File: src/rtl/seg_scan_if.sv
// Host-side bundle for seg_scan_ctrl: frame data and scan controls in, one digit's drive out.
interface seg_scan_if #(
  parameter int DIGITS = 4
);
  logic                  en;
  logic                  load;
  logic [4*DIGITS-1:0]   din;
  logic [DIGITS-1:0]     dp_in;
  logic [DIGITS-1:0]     blank_mask;
  logic [3:0]            dig_val;
  logic [DIGITS-1:0]     dig_sel;
  logic                  dp_out;
  logic                  frame_done;

  modport master (
    output en, load, din, dp_in, blank_mask,
    input  dig_val, dig_sel, dp_out, frame_done
  );

  modport slave (
    input  en, load, din, dp_in, blank_mask,
    output dig_val, dig_sel, dp_out, frame_done
  );
endinterface

File: src/rtl/seg_scan_ctrl.sv
// Multiplexed 7-segment scan controller: dead-time blank then show per digit slot,
// double-buffered frame data committed only when the scan (re)starts at digit 0.
module seg_scan_ctrl #(
  parameter int DIGITS    = 4,
  parameter int SCAN_DIV  = 50000,
  parameter int BLANK_CYC = 16
) (
  input  logic     clk,
  input  logic     rst_n,
  seg_scan_if.slave bus
);

  localparam int CW = $clog2(SCAN_DIV);
  localparam int IW = $clog2(DIGITS);
  localparam logic [CW-1:0] BLANK_LAST = CW'(BLANK_CYC - 1);
  localparam logic [CW-1:0] SHOW_LAST  = CW'(SCAN_DIV - BLANK_CYC - 1);
  localparam logic [IW-1:0] IDX_LAST   = IW'(DIGITS - 1);

  typedef enum logic [1:0] {
    IDLE  = 2'd0,
    BLANK = 2'd1,
    SHOW  = 2'd2
  } state_t;

  typedef logic [DIGITS-1:0][3:0] frame_t;

  state_t            state_q, state_d;
  logic [IW-1:0]     idx_q, idx_d;
  logic [CW-1:0]     cnt_q, cnt_d;
  logic              commit, wrap;

  frame_t            din_frame;
  frame_t            act_q, act_d;
  frame_t            pend_q, pend_d;
  logic [DIGITS-1:0] adp_q, adp_d;
  logic [DIGITS-1:0] pdp_q, pdp_d;
  logic              pend_vld_q, pend_vld_d;

  logic [3:0]        dig_val_q, dig_val_d;
  logic [DIGITS-1:0] dig_sel_q, dig_sel_d;
  logic              dp_out_q, dp_out_d;
  logic              frame_done_q;

  assign din_frame = bus.din;

  // Slot sequencing; commit marks every entry into BLANK of digit 0.
  always_comb begin
    state_d = state_q;
    idx_d   = idx_q;
    cnt_d   = cnt_q + CW'(1);
    commit  = 1'b0;
    wrap    = 1'b0;
    if (!bus.en) begin
      state_d = IDLE;
      idx_d   = '0;
      cnt_d   = '0;
    end else begin
      case (state_q)
        IDLE: begin
          state_d = BLANK;
          idx_d   = '0;
          cnt_d   = '0;
          commit  = 1'b1;
        end
        BLANK: begin
          if (cnt_q == BLANK_LAST) begin
            state_d = SHOW;
            cnt_d   = '0;
          end
        end
        SHOW: begin
          if (cnt_q == SHOW_LAST) begin
            state_d = BLANK;
            cnt_d   = '0;
            if (idx_q == IDX_LAST) begin
              idx_d  = '0;
              commit = 1'b1;
              wrap   = 1'b1;
            end else begin
              idx_d  = idx_q + IW'(1);
            end
          end
        end
        default: begin
          state_d = IDLE;
          idx_d   = '0;
          cnt_d   = '0;
        end
      endcase
    end
  end

  // A load coinciding with a commit goes straight to the active frame.
  always_comb begin
    act_d      = act_q;
    adp_d      = adp_q;
    pend_d     = pend_q;
    pdp_d      = pdp_q;
    pend_vld_d = pend_vld_q;
    if (commit && bus.load) begin
      act_d      = din_frame;
      adp_d      = bus.dp_in;
      pend_vld_d = 1'b0;
    end else if (commit && pend_vld_q) begin
      act_d      = pend_q;
      adp_d      = pdp_q;
      pend_vld_d = 1'b0;
    end else if (bus.load) begin
      pend_d     = din_frame;
      pdp_d      = bus.dp_in;
      pend_vld_d = 1'b1;
    end
  end

  // Outputs follow the next state so they register in step with it.
  always_comb begin
    dig_val_d = '0;
    dig_sel_d = '0;
    dp_out_d  = 1'b0;
    if (state_d != IDLE) begin
      dig_val_d = act_d[idx_d];
    end
    if (state_d == SHOW && !bus.blank_mask[idx_d]) begin
      dig_sel_d = DIGITS'(1) << idx_d;
      dp_out_d  = adp_d[idx_d];
    end
  end

  always_ff @(posedge clk or negedge rst_n) begin
    if (!rst_n) begin
      state_q      <= IDLE;
      idx_q        <= '0;
      cnt_q        <= '0;
      act_q        <= '0;
      adp_q        <= '0;
      pend_q       <= '0;
      pdp_q        <= '0;
      pend_vld_q   <= 1'b0;
      dig_val_q    <= '0;
      dig_sel_q    <= '0;
      dp_out_q     <= 1'b0;
      frame_done_q <= 1'b0;
    end else begin
      state_q      <= state_d;
      idx_q        <= idx_d;
      cnt_q        <= cnt_d;
      act_q        <= act_d;
      adp_q        <= adp_d;
      pend_q       <= pend_d;
      pdp_q        <= pdp_d;
      pend_vld_q   <= pend_vld_d;
      dig_val_q    <= dig_val_d;
      dig_sel_q    <= dig_sel_d;
      dp_out_q     <= dp_out_d;
      frame_done_q <= wrap;
    end
  end

  assign bus.dig_val    = dig_val_q;
  assign bus.dig_sel    = dig_sel_q;
  assign bus.dp_out     = dp_out_q;
  assign bus.frame_done = frame_done_q;

endmodule
File: src/flat_wrapper.sv
// flat-port wrapper written by rule: the top's interface ports become plain ports
module seg_scan_ctrl_flat 
#(
  parameter int DIGITS    = 4,
  parameter int SCAN_DIV  = 50000,
  parameter int BLANK_CYC = 16
)
  (clk, rst_n, bus_en, bus_load, bus_din, bus_dp_in, bus_blank_mask, bus_dig_val, bus_dig_sel, bus_dp_out, bus_frame_done);
  seg_scan_if #(.DIGITS(DIGITS)) bus_i ();
  input  logic clk;
  input  logic rst_n;
  input wire logic [$bits(bus_i.en)-1:0] bus_en;
  input wire logic [$bits(bus_i.load)-1:0] bus_load;
  input wire logic [$bits(bus_i.din)-1:0] bus_din;
  input wire logic [$bits(bus_i.dp_in)-1:0] bus_dp_in;
  input wire logic [$bits(bus_i.blank_mask)-1:0] bus_blank_mask;
  output wire logic [$bits(bus_i.dig_val)-1:0] bus_dig_val;
  output wire logic [$bits(bus_i.dig_sel)-1:0] bus_dig_sel;
  output wire logic [$bits(bus_i.dp_out)-1:0] bus_dp_out;
  output wire logic [$bits(bus_i.frame_done)-1:0] bus_frame_done;
  assign bus_i.en = bus_en;
  assign bus_i.load = bus_load;
  assign bus_i.din = bus_din;
  assign bus_i.dp_in = bus_dp_in;
  assign bus_i.blank_mask = bus_blank_mask;
  assign bus_dig_val = bus_i.dig_val;
  assign bus_dig_sel = bus_i.dig_sel;
  assign bus_dp_out = bus_i.dp_out;
  assign bus_frame_done = bus_i.frame_done;
  seg_scan_ctrl #(.DIGITS(DIGITS), .SCAN_DIV(SCAN_DIV), .BLANK_CYC(BLANK_CYC)) u_core (.clk(clk), .rst_n(rst_n), .bus(bus_i));
endmodule
File: config.mk
export PLATFORM = ihp-sg13g2
export DESIGN_NAME = seg_scan_ctrl_flat
export DESIGN_NICKNAME = d
export VERILOG_FILES = /design/src/rtl/seg_scan_if.sv /design/src/rtl/seg_scan_ctrl.sv /design/src/flat_wrapper.sv
export SDC_FILE = /design/constraint.sdc
export NUM_CORES = 1
export LEC_CHECK = 0
export ABC_AREA = 1
export BUFFER_PORTS_ARGS = -buffer_cell sg13g2_buf_4
export CELL_PAD_IN_SITES_DETAIL_PLACEMENT = 2
export CELL_PAD_IN_SITES_GLOBAL_PLACEMENT = 2
export CORE_MARGIN = 30
export CORE_UTILIZATION = 41
export DETAILED_ROUTE_END_ITERATION = 10
export GPL_ROUTABILITY_DRIVEN = 0
export PLACE_DENSITY_LB_ADDON = 0.1
export SLEW_MARGIN = 20
export SYNTH_ARGS = -nofsm -noshare
export SYNTH_HDL_FRONTEND = slang
export SYNTH_SLANG_ARGS = --single-unit
File: constraint.sdc
create_clock -name clk -period 4 [get_ports clk]
set_clock_uncertainty 0.05 [all_clocks]
set_input_delay 0.2 -clock clk [delete_from_list [all_inputs] [get_ports clk]]
set_output_delay 0.2 -clock clk [all_outputs]
set_load 0.01 [all_outputs]
==> results of run 1 <==
metrics by stage:
step	utilization	hold slack, ps	instances
2_1_floorplan	-	208	425
3_3_place_gp	0.465	218	476
3_5_place_dp	0.465	238	476
4_1_cts	0.503	5.31	510
5_1_grt	0.510	3.62	517
6_report	0.510	20.9	517
kinds of logic after synthesis:
group                  share of synthesized area
AND/OR/NAND/NOR                            0.343
buffers and inverters                     0.0616
AO/OA/AOI/OAI                             0.0464
flip-flops                                 0.549
layout make-up:
class | count | area (sq um) | area share
Multi-Input combinational cell | 290 | 2470 | 0.323
Inverter | 50 | 274 | 0.0358
Sequential cell | 71 | 3480 | 0.455
Clock buffer | 17 | 392 | 0.0513
Timing Repair Buffer | 80 | 985 | 0.129
Clock inverter | 9 | 49.0 | 0.00641
flip-flops by register name, indices dropped and copies added (netlist names):
| signal | count |
|---|---|
| u_core.bus.dig_sel | 4 |
| u_core.bus.dp_out | 1 |
| u_core.idx_q | 2 |
| u_core.state_q | 2 |
| u_core.pend_vld_q | 1 |
| u_core.pdp_q | 4 |
| u_core.bus.frame_done | 1 |
| u_core.act_q | 16 |
| u_core.bus.dig_val | 4 |
| u_core.pend_q | 16 |
| u_core.adp_q | 4 |
| u_core.cnt_q | 16 |
repair_timing:
| item | 4_1_cts | 5_1_grt |
|---|---|---|
| resized for setup | 0 | 0 |
| endpoints found under the hold margin | 8 | 7 |
| hold buffers | 8 | 7 |
worst max-delay path by stage:
| stage | startpoint | to | slack, ps | cells after the start |
|---|---|---|---|---|
| 2_1_floorplan | u_core.cnt_q[0] | u_core.bus.dp_out | 2540 | 12 |
| 6_report | u_core.cnt_q[0] | u_core.bus.dig_val[1] | 1680 | 15 |
| 4_1_cts | u_core.cnt_q[0] | u_core.bus.dig_val[1] | 1620 | 15 |
| 3_5_place_dp | u_core.cnt_q[0] | u_core.bus.dig_val[1] | 1660 | 15 |
| 5_1_grt | u_core.cnt_q[0] | u_core.bus.dig_val[1] | 1340 | 15 |
| 3_3_place_gp | u_core.cnt_q[0] | u_core.bus.dig_val[0] | 1860 | 15 |
power by group:
part	total, mW	switching (mW)	internal, mW
combinational	0.149	0.0809	0.0676
sequential	1.05	0.0189	1.03
clock	0.511	0.203	0.308
total	1.71	0.302	1.41
routing by layer:
metal   vias to the layer above  global-route usage  share of wire
Metal4                        0             0.00157          0.014
Metal3                       30              0.0934           0.43
Metal2                     1460               0.147           0.56
Metal1                     1604                   -              -
Metal5                        -                   0              0
tightest hold or removal path: stages:
cell and delay, ps:
sg13g2_buf_4 60, sg13g2_inv_1 50, sg13g2_a21oi_1 60
cell usage in the layout, fill, tap and decap left out, drive strengths merged:
| cell type | n |
|---|---|
| and2 | 23 |
| nor4 | 2 |
| nand2b | 3 |
| dfrbpq | 71 |
| nand3 | 69 |
| nor2 | 60 |
| nand2 | 72 |
| inv | 59 |
| o21ai | 3 |
| dlygate4sd3 | 15 |
| nand3b | 1 |
| a21oi | 28 |
| buf | 82 |
| nor2b | 6 |
| nor3 | 22 |
| a21o | 1 |
==> implementation parameters, run 1 <==
Parameter                              Value

GRT
  Leftover overflow at the end of global routing ... 0
  Vias in the first global route ... 3437
  Wire length of the first global-routing pass ... 22.7 mm
  Pin count of the biggest net entering global routing ... 17
  Overall track demand over capacity in global routing ... 0.0590
  Antenna violations before repair ... 0

Floorplanning
  Die outline width ... 184 microns
  Initial core utilization ... 0.423
  Number of top-level pins ... 38
  Die boundary height ... 184 microns
  Tap Count ... 0
  Core Box Area ... 0.0150 sq mm
  Std-Cell Rows ... 32
  Die ar. ... 0.0340 sq mm

Worst setup path
  Depth of the worst register-to-register path ... 15
  Data required time of the worst path ... 4170 ps
  WP buf/inv ... 3
  Crit path kind ... reg -> reg
  Reg-to-Reg End ... u_core.bus.dig_val[1]
  Highest cell delay on the worst timing path ... 240 ps
  Cell with the largest stage delay on the worst path ... sg13g2_nand2_1
  Top Family by Delay on Critical Path ... simple AND/OR/NAND/NOR gates
  Largest driver fanout on the critical path ... 8
  Worst R2R Start ... u_core.cnt_q[0]
  Data arrival time at the worst-slack endpoint ... 2500 ps
  Critical path startpoint category ... register
  Reg-to-reg setup timing slack ... 1680 ps
  Worst Setup End Kind ... register
  Ordered list of cells on the worst path ... nand2_2, nor3_2, nand3_1, nor2_1, nand3_1, nand2_2, buf_1, nand2_1, inv_1, buf_1, nand2_1, nand3_1, nand2_1, nor2_1, nor2b_1

Flow run
  Total of max-cap violations ... 0

Placement
  Worst slack after detailed placement ... 1660 ps
  HPWL reported at the end of detailed placement ... 11.1 mm
  Count of input and output buffers ... 37
  Cell area after placement ... 0.00696 sq mm

Status
  Violations in the final reports ... max-fanout violations
  Status ... finished, violations left

Yosys
  Warnings from Yosys ... 1
  Count leader, synth ... sg13g2_dfrbpq_1
  Sequential area share after synthesis ... 0.549
  Count of mapped cells out of synthesis ... 425
  Unique cell type count in the Yosys netlist ... 22
  Share of the synthesized area in the top cell type ... 0.549
  Top FF cell, synth ... sg13g2_dfrbpq_1
  Mean post-synth cell area ... 14.9 sq um
  Post-synthesis register bit count ... 71
  Leading area contributor after synthesis ... sg13g2_dfrbpq_1
  Top post-synthesis cells by area ... sg13g2_dfrbpq_1 55%, sg13g2_nand3_1 9.9%, sg13g2_nand2_1 7.8%
  Number of nets produced by synthesis ... 453
  Leading cell types by count after synthesis ... 71 x sg13g2_dfrbpq_1, 69 x sg13g2_nand3_1, 68 x sg13g2_nand2_1
  Post-synthesis instance area ... 0.00633 sq mm

Finish
  Area growth from synthesis to layout ... 20.7%
  Antenna diodes ... 0
  Layout fillers ... 961
  Design Area, Final ... 0.00764 sq mm
  Fraction of final layout cells with drive strength greater than 1 ... 0.132
  Layout Nets ... 538

Route
  Initial DRT Pass Iterations ... 4
  Detailed-route via count ... 3094
  Wire length on Metal2 ... 8.15 mm
  Per-cell via count in the routed design ... 5.98
  Total DRC errors in the routed layout ... 0
  Count of nets left with antenna violations after detail routing ... 0
  Average detailed-routed wire length per instance ... 28.1 microns
  Wire length on Metal4 ... 205 microns
  Sum of routed wire length over all layers ... 14.5 mm
  DR WL Metal3 ... 6.18 mm
  DRC violation total after the first TritonRoute iteration ... 106

STA
  Crit path time final ... 2320 ps
  Final critical-path setup slack ... 1680 ps
  Total Neg Setup Slack ... 0 ps
  Pin slew with the least headroom to its limit ... 376 ps
  Setup violation total in the final timing report ... 0
  Unrepaired setup endpoints after global routing ... no
  Number of max-slew violations in the final report ... 0
  Max-Slew Margin vs Limit ... 0.850
  Number of hold-slack violations in the final timing report ... 0
  Max Clock Freq ... 430 MHz
  Number of max-fanout violations in the final report ... 1
  Final clock period utilization by the worst path ... 0.581

Clocking
  Total clock buffers created by CTS ... 17
  Clock Root Buffer ... sg13g2_buf_4
  Worst-Skew Late Latency ... 330 ps
  Largest buffer count on any clock path ... 2
  Clock transition at path regs ... 30 ps
  TritonCTS clock tree ... built
  Setup Fix Bufs, Post-CTS ... 0
  Maximum level of the CTS H-tree ... 4
  Count of clock tree sinks ... 71

Power
  Leakage dissipation ... 491 nW
  Design Power ... 1.71 mW
  Total power divided by cell area ... 224 mW/mm^2
  Max IR drop VDD ... 5.05 mV

Worst hold path
  Hold Crit Start ... bus_dp_in[0]
  Hold WC Path Type ... in -> reg
  Worst min-delay path endpoint ... u_core.pdp_q[0]
  Cell depth of the worst min-delay path ... 3
Power figures use the tool's default switching activity.
==> inputs of run 2 (changes only) <==
- CORE_UTILIZATION: 41 -> 34
- clock period: 4 -> 2.1 ns (I/O delays scaled with it)
==> run 2 against run 1 <==
Non-clock buffer count up 25. Register-to-register slack worse by 1500 ps. Critical path depth down 3. Clock power up 92%. Total power up 91%. Design area up 3.8%. Routed wire length down 2.5%. Worst setup slack worse by 1500 ps. Critical endpoint is now u_core.bus.dig_sel[1]. Combinational power up 96%. The flow still finishes with violations (max-fanout violations). Global-route usage down 0.80 points. Via count down 0.97%.
==> implementation parameters, run 2 (synthesis results as in run 1) <==
Parameter                              Value

Clocking
  Clock Root Buffer ... sg13g2_buf_4
  Worst-Skew Late Latency ... 330 ps
  Count of clock tree sinks ... 71
  Total clock buffers created by CTS ... 17
  TritonCTS clock tree ... built
  Largest buffer count on any clock path ... 2
  Clock transition at path regs ... 30 ps
  Maximum level of the CTS H-tree ... 4

STA
  Final clock period utilization by the worst path ... 0.902
  Pin slew with the least headroom to its limit ... 277 ps
  Total Neg Setup Slack ... 0 ps
  Max Clock Freq ... 528 MHz
  Crit path time final ... 1890 ps
  Number of max-slew violations in the final report ... 0
  Max-Slew Margin vs Limit ... 0.889
  Number of hold-slack violations in the final timing report ... 0
  Setup violation total in the final timing report ... 0
  Final-layout worst hold slack ... 33.7 ps
  Number of max-fanout violations in the final report ... 1

Power
  Leakage dissipation ... 695 nW
  Max IR drop VDD ... 6.36 mV
  Total power divided by cell area ... 413 mW/mm^2
  Design Power ... 3.27 mW

Placement
  Count of input and output buffers ... 37
  HPWL reported at the end of detailed placement ... 11.3 mm
  # placed instances ... 489

Floorplanning
  Die outline width ... 196 microns
  Core Box Area ... 0.0185 sq mm
  Tap Count ... 0
  Die boundary height ... 196 microns
  Die ar. ... 0.0386 sq mm
  Std-Cell Rows ... 36
  Number of top-level pins ... 38
  Initial core utilization ... 0.343

Worst setup path
  Depth of the worst register-to-register path ... 12
  Data arrival time at the worst-slack endpoint ... 2060 ps
  Crit path kind ... reg -> reg
  Largest driver fanout on the critical path ... 6
  Data required time of the worst path ... 2270 ps
  Critical path startpoint category ... register
  Worst Setup End Kind ... register

Status
  Violations in the final reports ... max-fanout violations
  Status ... finished, violations left

Route
  Count of nets left with antenna violations after detail routing ... 0
  Initial DRT Pass Iterations ... 4
  DR WL Metal3 ... 5.72 mm
  Average detailed-routed wire length per instance ... 26.2 microns
  Detailed-route via count ... 3064
  Wire length on Metal2 ... 8.43 mm
  Wire length on Metal4 ... 33 microns
  DRC violation total after the first TritonRoute iteration ... 69
  Per-cell via count in the routed design ... 5.65
  Sum of routed wire length over all layers ... 14.2 mm
  Total DRC errors in the routed layout ... 0

Finish
  Layout Nets ... 563
  Largest regs ... u_core.act_q (16), u_core.cnt_q (16), u_core.pend_q (16)
  Final Instance Count excl. Fillers ... 542
  Leading cell type in the layout, fill and taps excluded ... sg13g2_dfrbpq_1
  Antenna diodes ... 0
  Most used cells in the layout excluding fill and tap cells ... 71 x sg13g2_dfrbpq_1, 69 x sg13g2_nand3_1, 68 x sg13g2_nand2_1
  Fraction of final layout cells with drive strength greater than 1 ... 0.137
  Area growth from synthesis to layout ... 25.3%

Worst hold path
  Hold WC Path Type ... in -> reg
  Cell depth of the worst min-delay path ... 4

GRT
  Vias in the first global route ... 3486
  Pin count of the biggest net entering global routing ... 17
  Wire length of the first global-routing pass ... 22.7 mm
  Antenna violations before repair ... 0
  Overall track demand over capacity in global routing ... 0.0510
  Leftover overflow at the end of global routing ... 0

Flow run
  Total of max-cap violations ... 0
## run 2: worst max-delay path: stages (launching register included)
cell and delay (ps):
sg13g2_dfrbpq_1 200, sg13g2_nand2_2 70, sg13g2_nor3_2 140, sg13g2_nand3_1 160, sg13g2_nor3_1 210, sg13g2_nand2_1 90, sg13g2_nand2_1 80, sg13g2_nand3_1 150
sg13g2_nor2_2 260, sg13g2_inv_2 70, sg13g2_o21ai_1 140, sg13g2_nor2_2 80, sg13g2_and2_1 80
## run 2: final cells by class
| cell class | instances | area (sq um) |
|---|---|---|
| Multi-Input combinational cell | 290 | 2470 |
| Clock buffer | 17 | 392 |
| Sequential cell | 71 | 3480 |
| Clock inverter | 9 | 49.0 |
| Fill cell | 1225 | 10500 |
| Inverter | 50 | 274 |
| Timing Repair Buffer | 105 | 1280 |
## run 2: path summary, 6_finish.rpt
| path | startpoint | to | slack, ps |
|---|---|---|---|
| hold reg to reg | u_core.cnt_q[0] | u_core.cnt_q[0] | 230 |
| setup / recovery | u_core.cnt_q[0] | u_core.bus.dig_sel[1] | 210 |
| min in group asynchronous | rst_n | u_core.act_q[3] | 300 |
| hold / removal | bus_blank_mask[2] | u_core.bus.dig_sel[2] | 30 |
| setup reg to reg | u_core.cnt_q[0] | u_core.bus.dig_sel[1] | 210 |
| max in group asynchronous | rst_n | u_core.cnt_q[8] | 1060 |
## run 2: timing repair
action | 4_1_cts | 5_1_grt
endpoints found under the setup margin | 0 | 21
hold buffers | 26 | 0
setup buffers | 0 | 1
hold endpoints to repair | 33 | 0
resized for setup | 0 | 1
## run 2: per-stage QoR
stage          worst slack [ps]  instance area, sq um   util
6_report                    206                  7940  0.429
5_1_grt                   -1.44                  7940  0.429
4_1_cts                     132                  7930  0.429
3_5_place_dp                149                  7060  0.382
3_3_place_gp                257                  7060  0.382
2_1_floorplan               637                  6330      -
## run 2: where the power goes
group          internal (mW)  switching, mW
clock                  0.586          0.393
sequential              1.97         0.0361
combinational          0.144          0.148
total                   2.70          0.577
## run 2: metal layers
metal   vias to the layer above  share of wire  global-route usage
Metal5                        -              0                   0
Metal4                        0         0.0023                   0
Metal3                       13           0.40              0.0750
Metal2                     1391           0.59               0.136
Metal1                     1660              -                   -
==> inputs of run 3 (changes only) <==
- ABC_AREA: 1 -> default
- CORE_UTILIZATION: 34 -> 36
- HOLD_SLACK_MARGIN: default -> 0.12
==> run 3 against run 2 <==
The run still ends with max-fanout violations unresolved. Hold slack better by 200 ps. Total power grew 3.0%. Clock power shrank 0.6%. First-iteration DRC count increased by 96%. Routed wire length is 3.2% higher. Sequential cell count unchanged. Non-clock buffer count is 8 lower. Core utilization is 2.0 points higher. Critical endpoint is now u_core.bus.dp_out.
==> implementation parameters, run 3 <==
Parameter                              Value

Status
  Status ... finished, violations left
  Violations in the final reports ... max-fanout violations

STA
  Final clock period utilization by the worst path ... 0.904
  Max-Slew Margin vs Limit ... 0.823
  Setup violation total in the final timing report ... 0
  Final-layout worst hold slack ... 232 ps
  Number of hold-slack violations in the final timing report ... 0
  Total Neg Setup Slack ... 0 ps
  Unrepaired setup endpoints after global routing ... no
  Number of max-slew violations in the final report ... 0
  Crit path time final ... 1900 ps
  Pin slew with the least headroom to its limit ... 445 ps
  Number of max-fanout violations in the final report ... 1
  Max Clock Freq ... 527 MHz

Route
  Average detailed-routed wire length per instance ... 31.7 microns
  Sum of routed wire length over all layers ... 14.6 mm
  Wire length on Metal4 ... 52 microns
  Total DRC errors in the routed layout ... 0
  Per-cell via count in the routed design ... 6.36
  DR WL Metal3 ... 6.70 mm
  Initial DRT Pass Iterations ... 4
  Count of nets left with antenna violations after detail routing ... 0
  DRC violation total after the first TritonRoute iteration ... 135
  Wire length on Metal2 ... 7.89 mm
  Detailed-route via count ... 2939

Worst setup path
  Data required time of the worst path ... 2250 ps
  Top Family by Delay on Critical Path ... simple AND/OR/NAND/NOR gates
  Highest cell delay on the worst timing path ... 260 ps
  WP buf/inv ... 1
  Reg-to-reg setup timing slack ... 200 ps
  Data arrival time at the worst-slack endpoint ... 2050 ps
  Cell with the largest stage delay on the worst path ... sg13g2_and4_2
  Largest driver fanout on the critical path ... 8
  Worst Setup End Kind ... register
  Critical path startpoint category ... register
  Ordered list of cells on the worst path ... and4_2, and4_1, a21o_1, buf_1, mux2_1, a221oi_1, nor4_1, nor4_2
  Crit path kind ... reg -> reg

Yosys
  Count leader, synth ... sg13g2_dfrbpq_1
  Unique cell type count in the Yosys netlist ... 29
  Number of nets produced by synthesis ... 384
  Count of mapped cells out of synthesis ... 356
  Top post-synthesis cells by area ... sg13g2_dfrbpq_1 54%, sg13g2_mux2_1 7.3%, sg13g2_nand2_1 5.2%
  Post-synthesis register bit count ... 71
  Mean post-synth cell area ... 18.1 sq um
  Top FF cell, synth ... sg13g2_dfrbpq_1
  Warnings from Yosys ... 1
  Sequential area share after synthesis ... 0.541
  Leading cell types by count after synthesis ... 71 x sg13g2_dfrbpq_1, 46 x sg13g2_nand2_1, 29 x sg13g2_nor2_1
  Leading area contributor after synthesis ... sg13g2_dfrbpq_1
  Share of the synthesized area in the top cell type ... 0.541
  Post-synthesis instance area ... 0.00643 sq mm

Clocking
  Largest buffer count on any clock path ... 2
  Total clock buffers created by CTS ... 17
  Worst-Skew Late Latency ... 340 ps
  TritonCTS clock tree ... built
  Clock Root Buffer ... sg13g2_buf_4
  Setup Fix Bufs, Post-CTS ... 0
  Count of clock tree sinks ... 71
  Clock transition at path regs ... 30 ps
  Maximum level of the CTS H-tree ... 4

Power
  Leakage dissipation ... 645 nW
  Total power divided by cell area ... 427 mW/mm^2
  Design Power ... 3.37 mW
  Max IR drop VDD ... 6.29 mV

Floorplanning
  Die boundary height ... 194 microns
  Number of top-level pins ... 38
  Std-Cell Rows ... 35
  Initial core utilization ... 0.365
  Core Box Area ... 0.0176 sq mm
  Die ar. ... 0.0375 sq mm
  Die outline width ... 194 microns
  Tap Count ... 0

Finish
  Antenna diodes ... 0
  Utilization after layout ... 0.449
  Design Area, Final ... 0.00790 sq mm
  Area growth from synthesis to layout ... 22.9%
  Leading cell type in the layout, fill and taps excluded ... sg13g2_dfrbpq_1
  Layout Nets ... 483
  Most used cells in the layout excluding fill and tap cells ... 71 x sg13g2_dfrbpq_1, 46 x sg13g2_nand2_1, 39 x sg13g2_buf_4
  Largest regs ... u_core.act_q (16), u_core.cnt_q (16), u_core.pend_q (16)
  Fraction of final layout cells with drive strength greater than 1 ... 0.136

Worst hold path
  Hold WC Path Type ... in -> reg

GRT
  Metal4 GRT Util ... 0
  Wire length of the first global-routing pass ... 23.0 mm
  Antenna violations before repair ... 0
  Overall track demand over capacity in global routing ... 0.0552
  Global-route track usage on Metal2 ... 0.136
  Leftover overflow at the end of global routing ... 0
  Vias in the first global route ... 3334
  GR Util Metal3 ... 0.0901
  Pin count of the biggest net entering global routing ... 17
  Grt peak-use layer ... Metal2

Flow run
  Total of max-cap violations ... 0

Placement
  HPWL reported at the end of detailed placement ... 11.2 mm
  Cell area after placement ... 0.00702 sq mm
  Count of input and output buffers ... 37
[run 3: worst paths after layout]
kind,start,cells past startpoint,end
setup / recovery,u_core.cnt_q[0],8,u_core.bus.dp_out
hold / removal,bus_blank_mask[3],3,u_core.bus.dig_sel[3]
setup reg to reg,u_core.cnt_q[0],8,u_core.bus.dp_out
hold reg to reg,u_core.pend_q[15],1,u_core.pend_q[15]
max in group asynchronous,rst_n,5,u_core.bus.dig_sel[3]
min in group asynchronous,rst_n,2,u_core.pend_q[14]
[run 3: through the flow]
stage / instances / worst slack (ps)
global placement: 409 / 226
floorplan: 356 / 545
CTS: 462 / 176
global route: 462 / 41.2
finish: 462 / 202
detailed placement: 409 / 190
[run 3: cells by family (layout without fill, tap and decap cells)]
| kind of cell | Yosys count | count (layout) | synth area share |
|---|---|---|---|
| flip-flops | 71 | 71 | 0.541 |
| XOR/XNOR | 14 | 14 | 0.0316 |
| AND/OR/NAND/NOR | 154 | 154 | 0.212 |
| multiplexers | 26 | 26 | 0.0734 |
| AO/OA/AOI/OAI | 56 | 56 | 0.0953 |
| buffers and inverters | 35 | 141 | 0.0463 |
[run 3: worst min-delay path: stages]
cell,delay (ps)
sg13g2_dlygate4sd3_1,350
sg13g2_buf_4,90
sg13g2_nor4_1,40
[run 3: what timing repair did]
action | CTS | global route
endpoints found under the hold margin | 71 | 0
gates resized for setup | 0 | 0
hold buffers | 27 | 0
[run 3: final cells by class]
cell class | count | area (sq um)
clock buffer | 17 | 392
clock inverter | 9 | 49.0
fill | 1127 | 9690
inverter | 18 | 98.0
multi-input combinational | 250 | 2650
sequential | 71 | 3480
timing repair buffer | 97 | 1230
[run 3: where the power goes]
group / switching [mW] / internal, mW / total (mW)
registers: 0.0579 / 2.01 / 2.07
logic: 0.159 / 0.172 / 0.332
clock network: 0.386 / 0.587 / 0.974
[run 3: layer usage]
metal,share of wire,up-vias
Metal1,-,1522
Metal2,0.54,1405
Metal3,0.46,12
Metal4,0.0036,0
Metal5,0,-
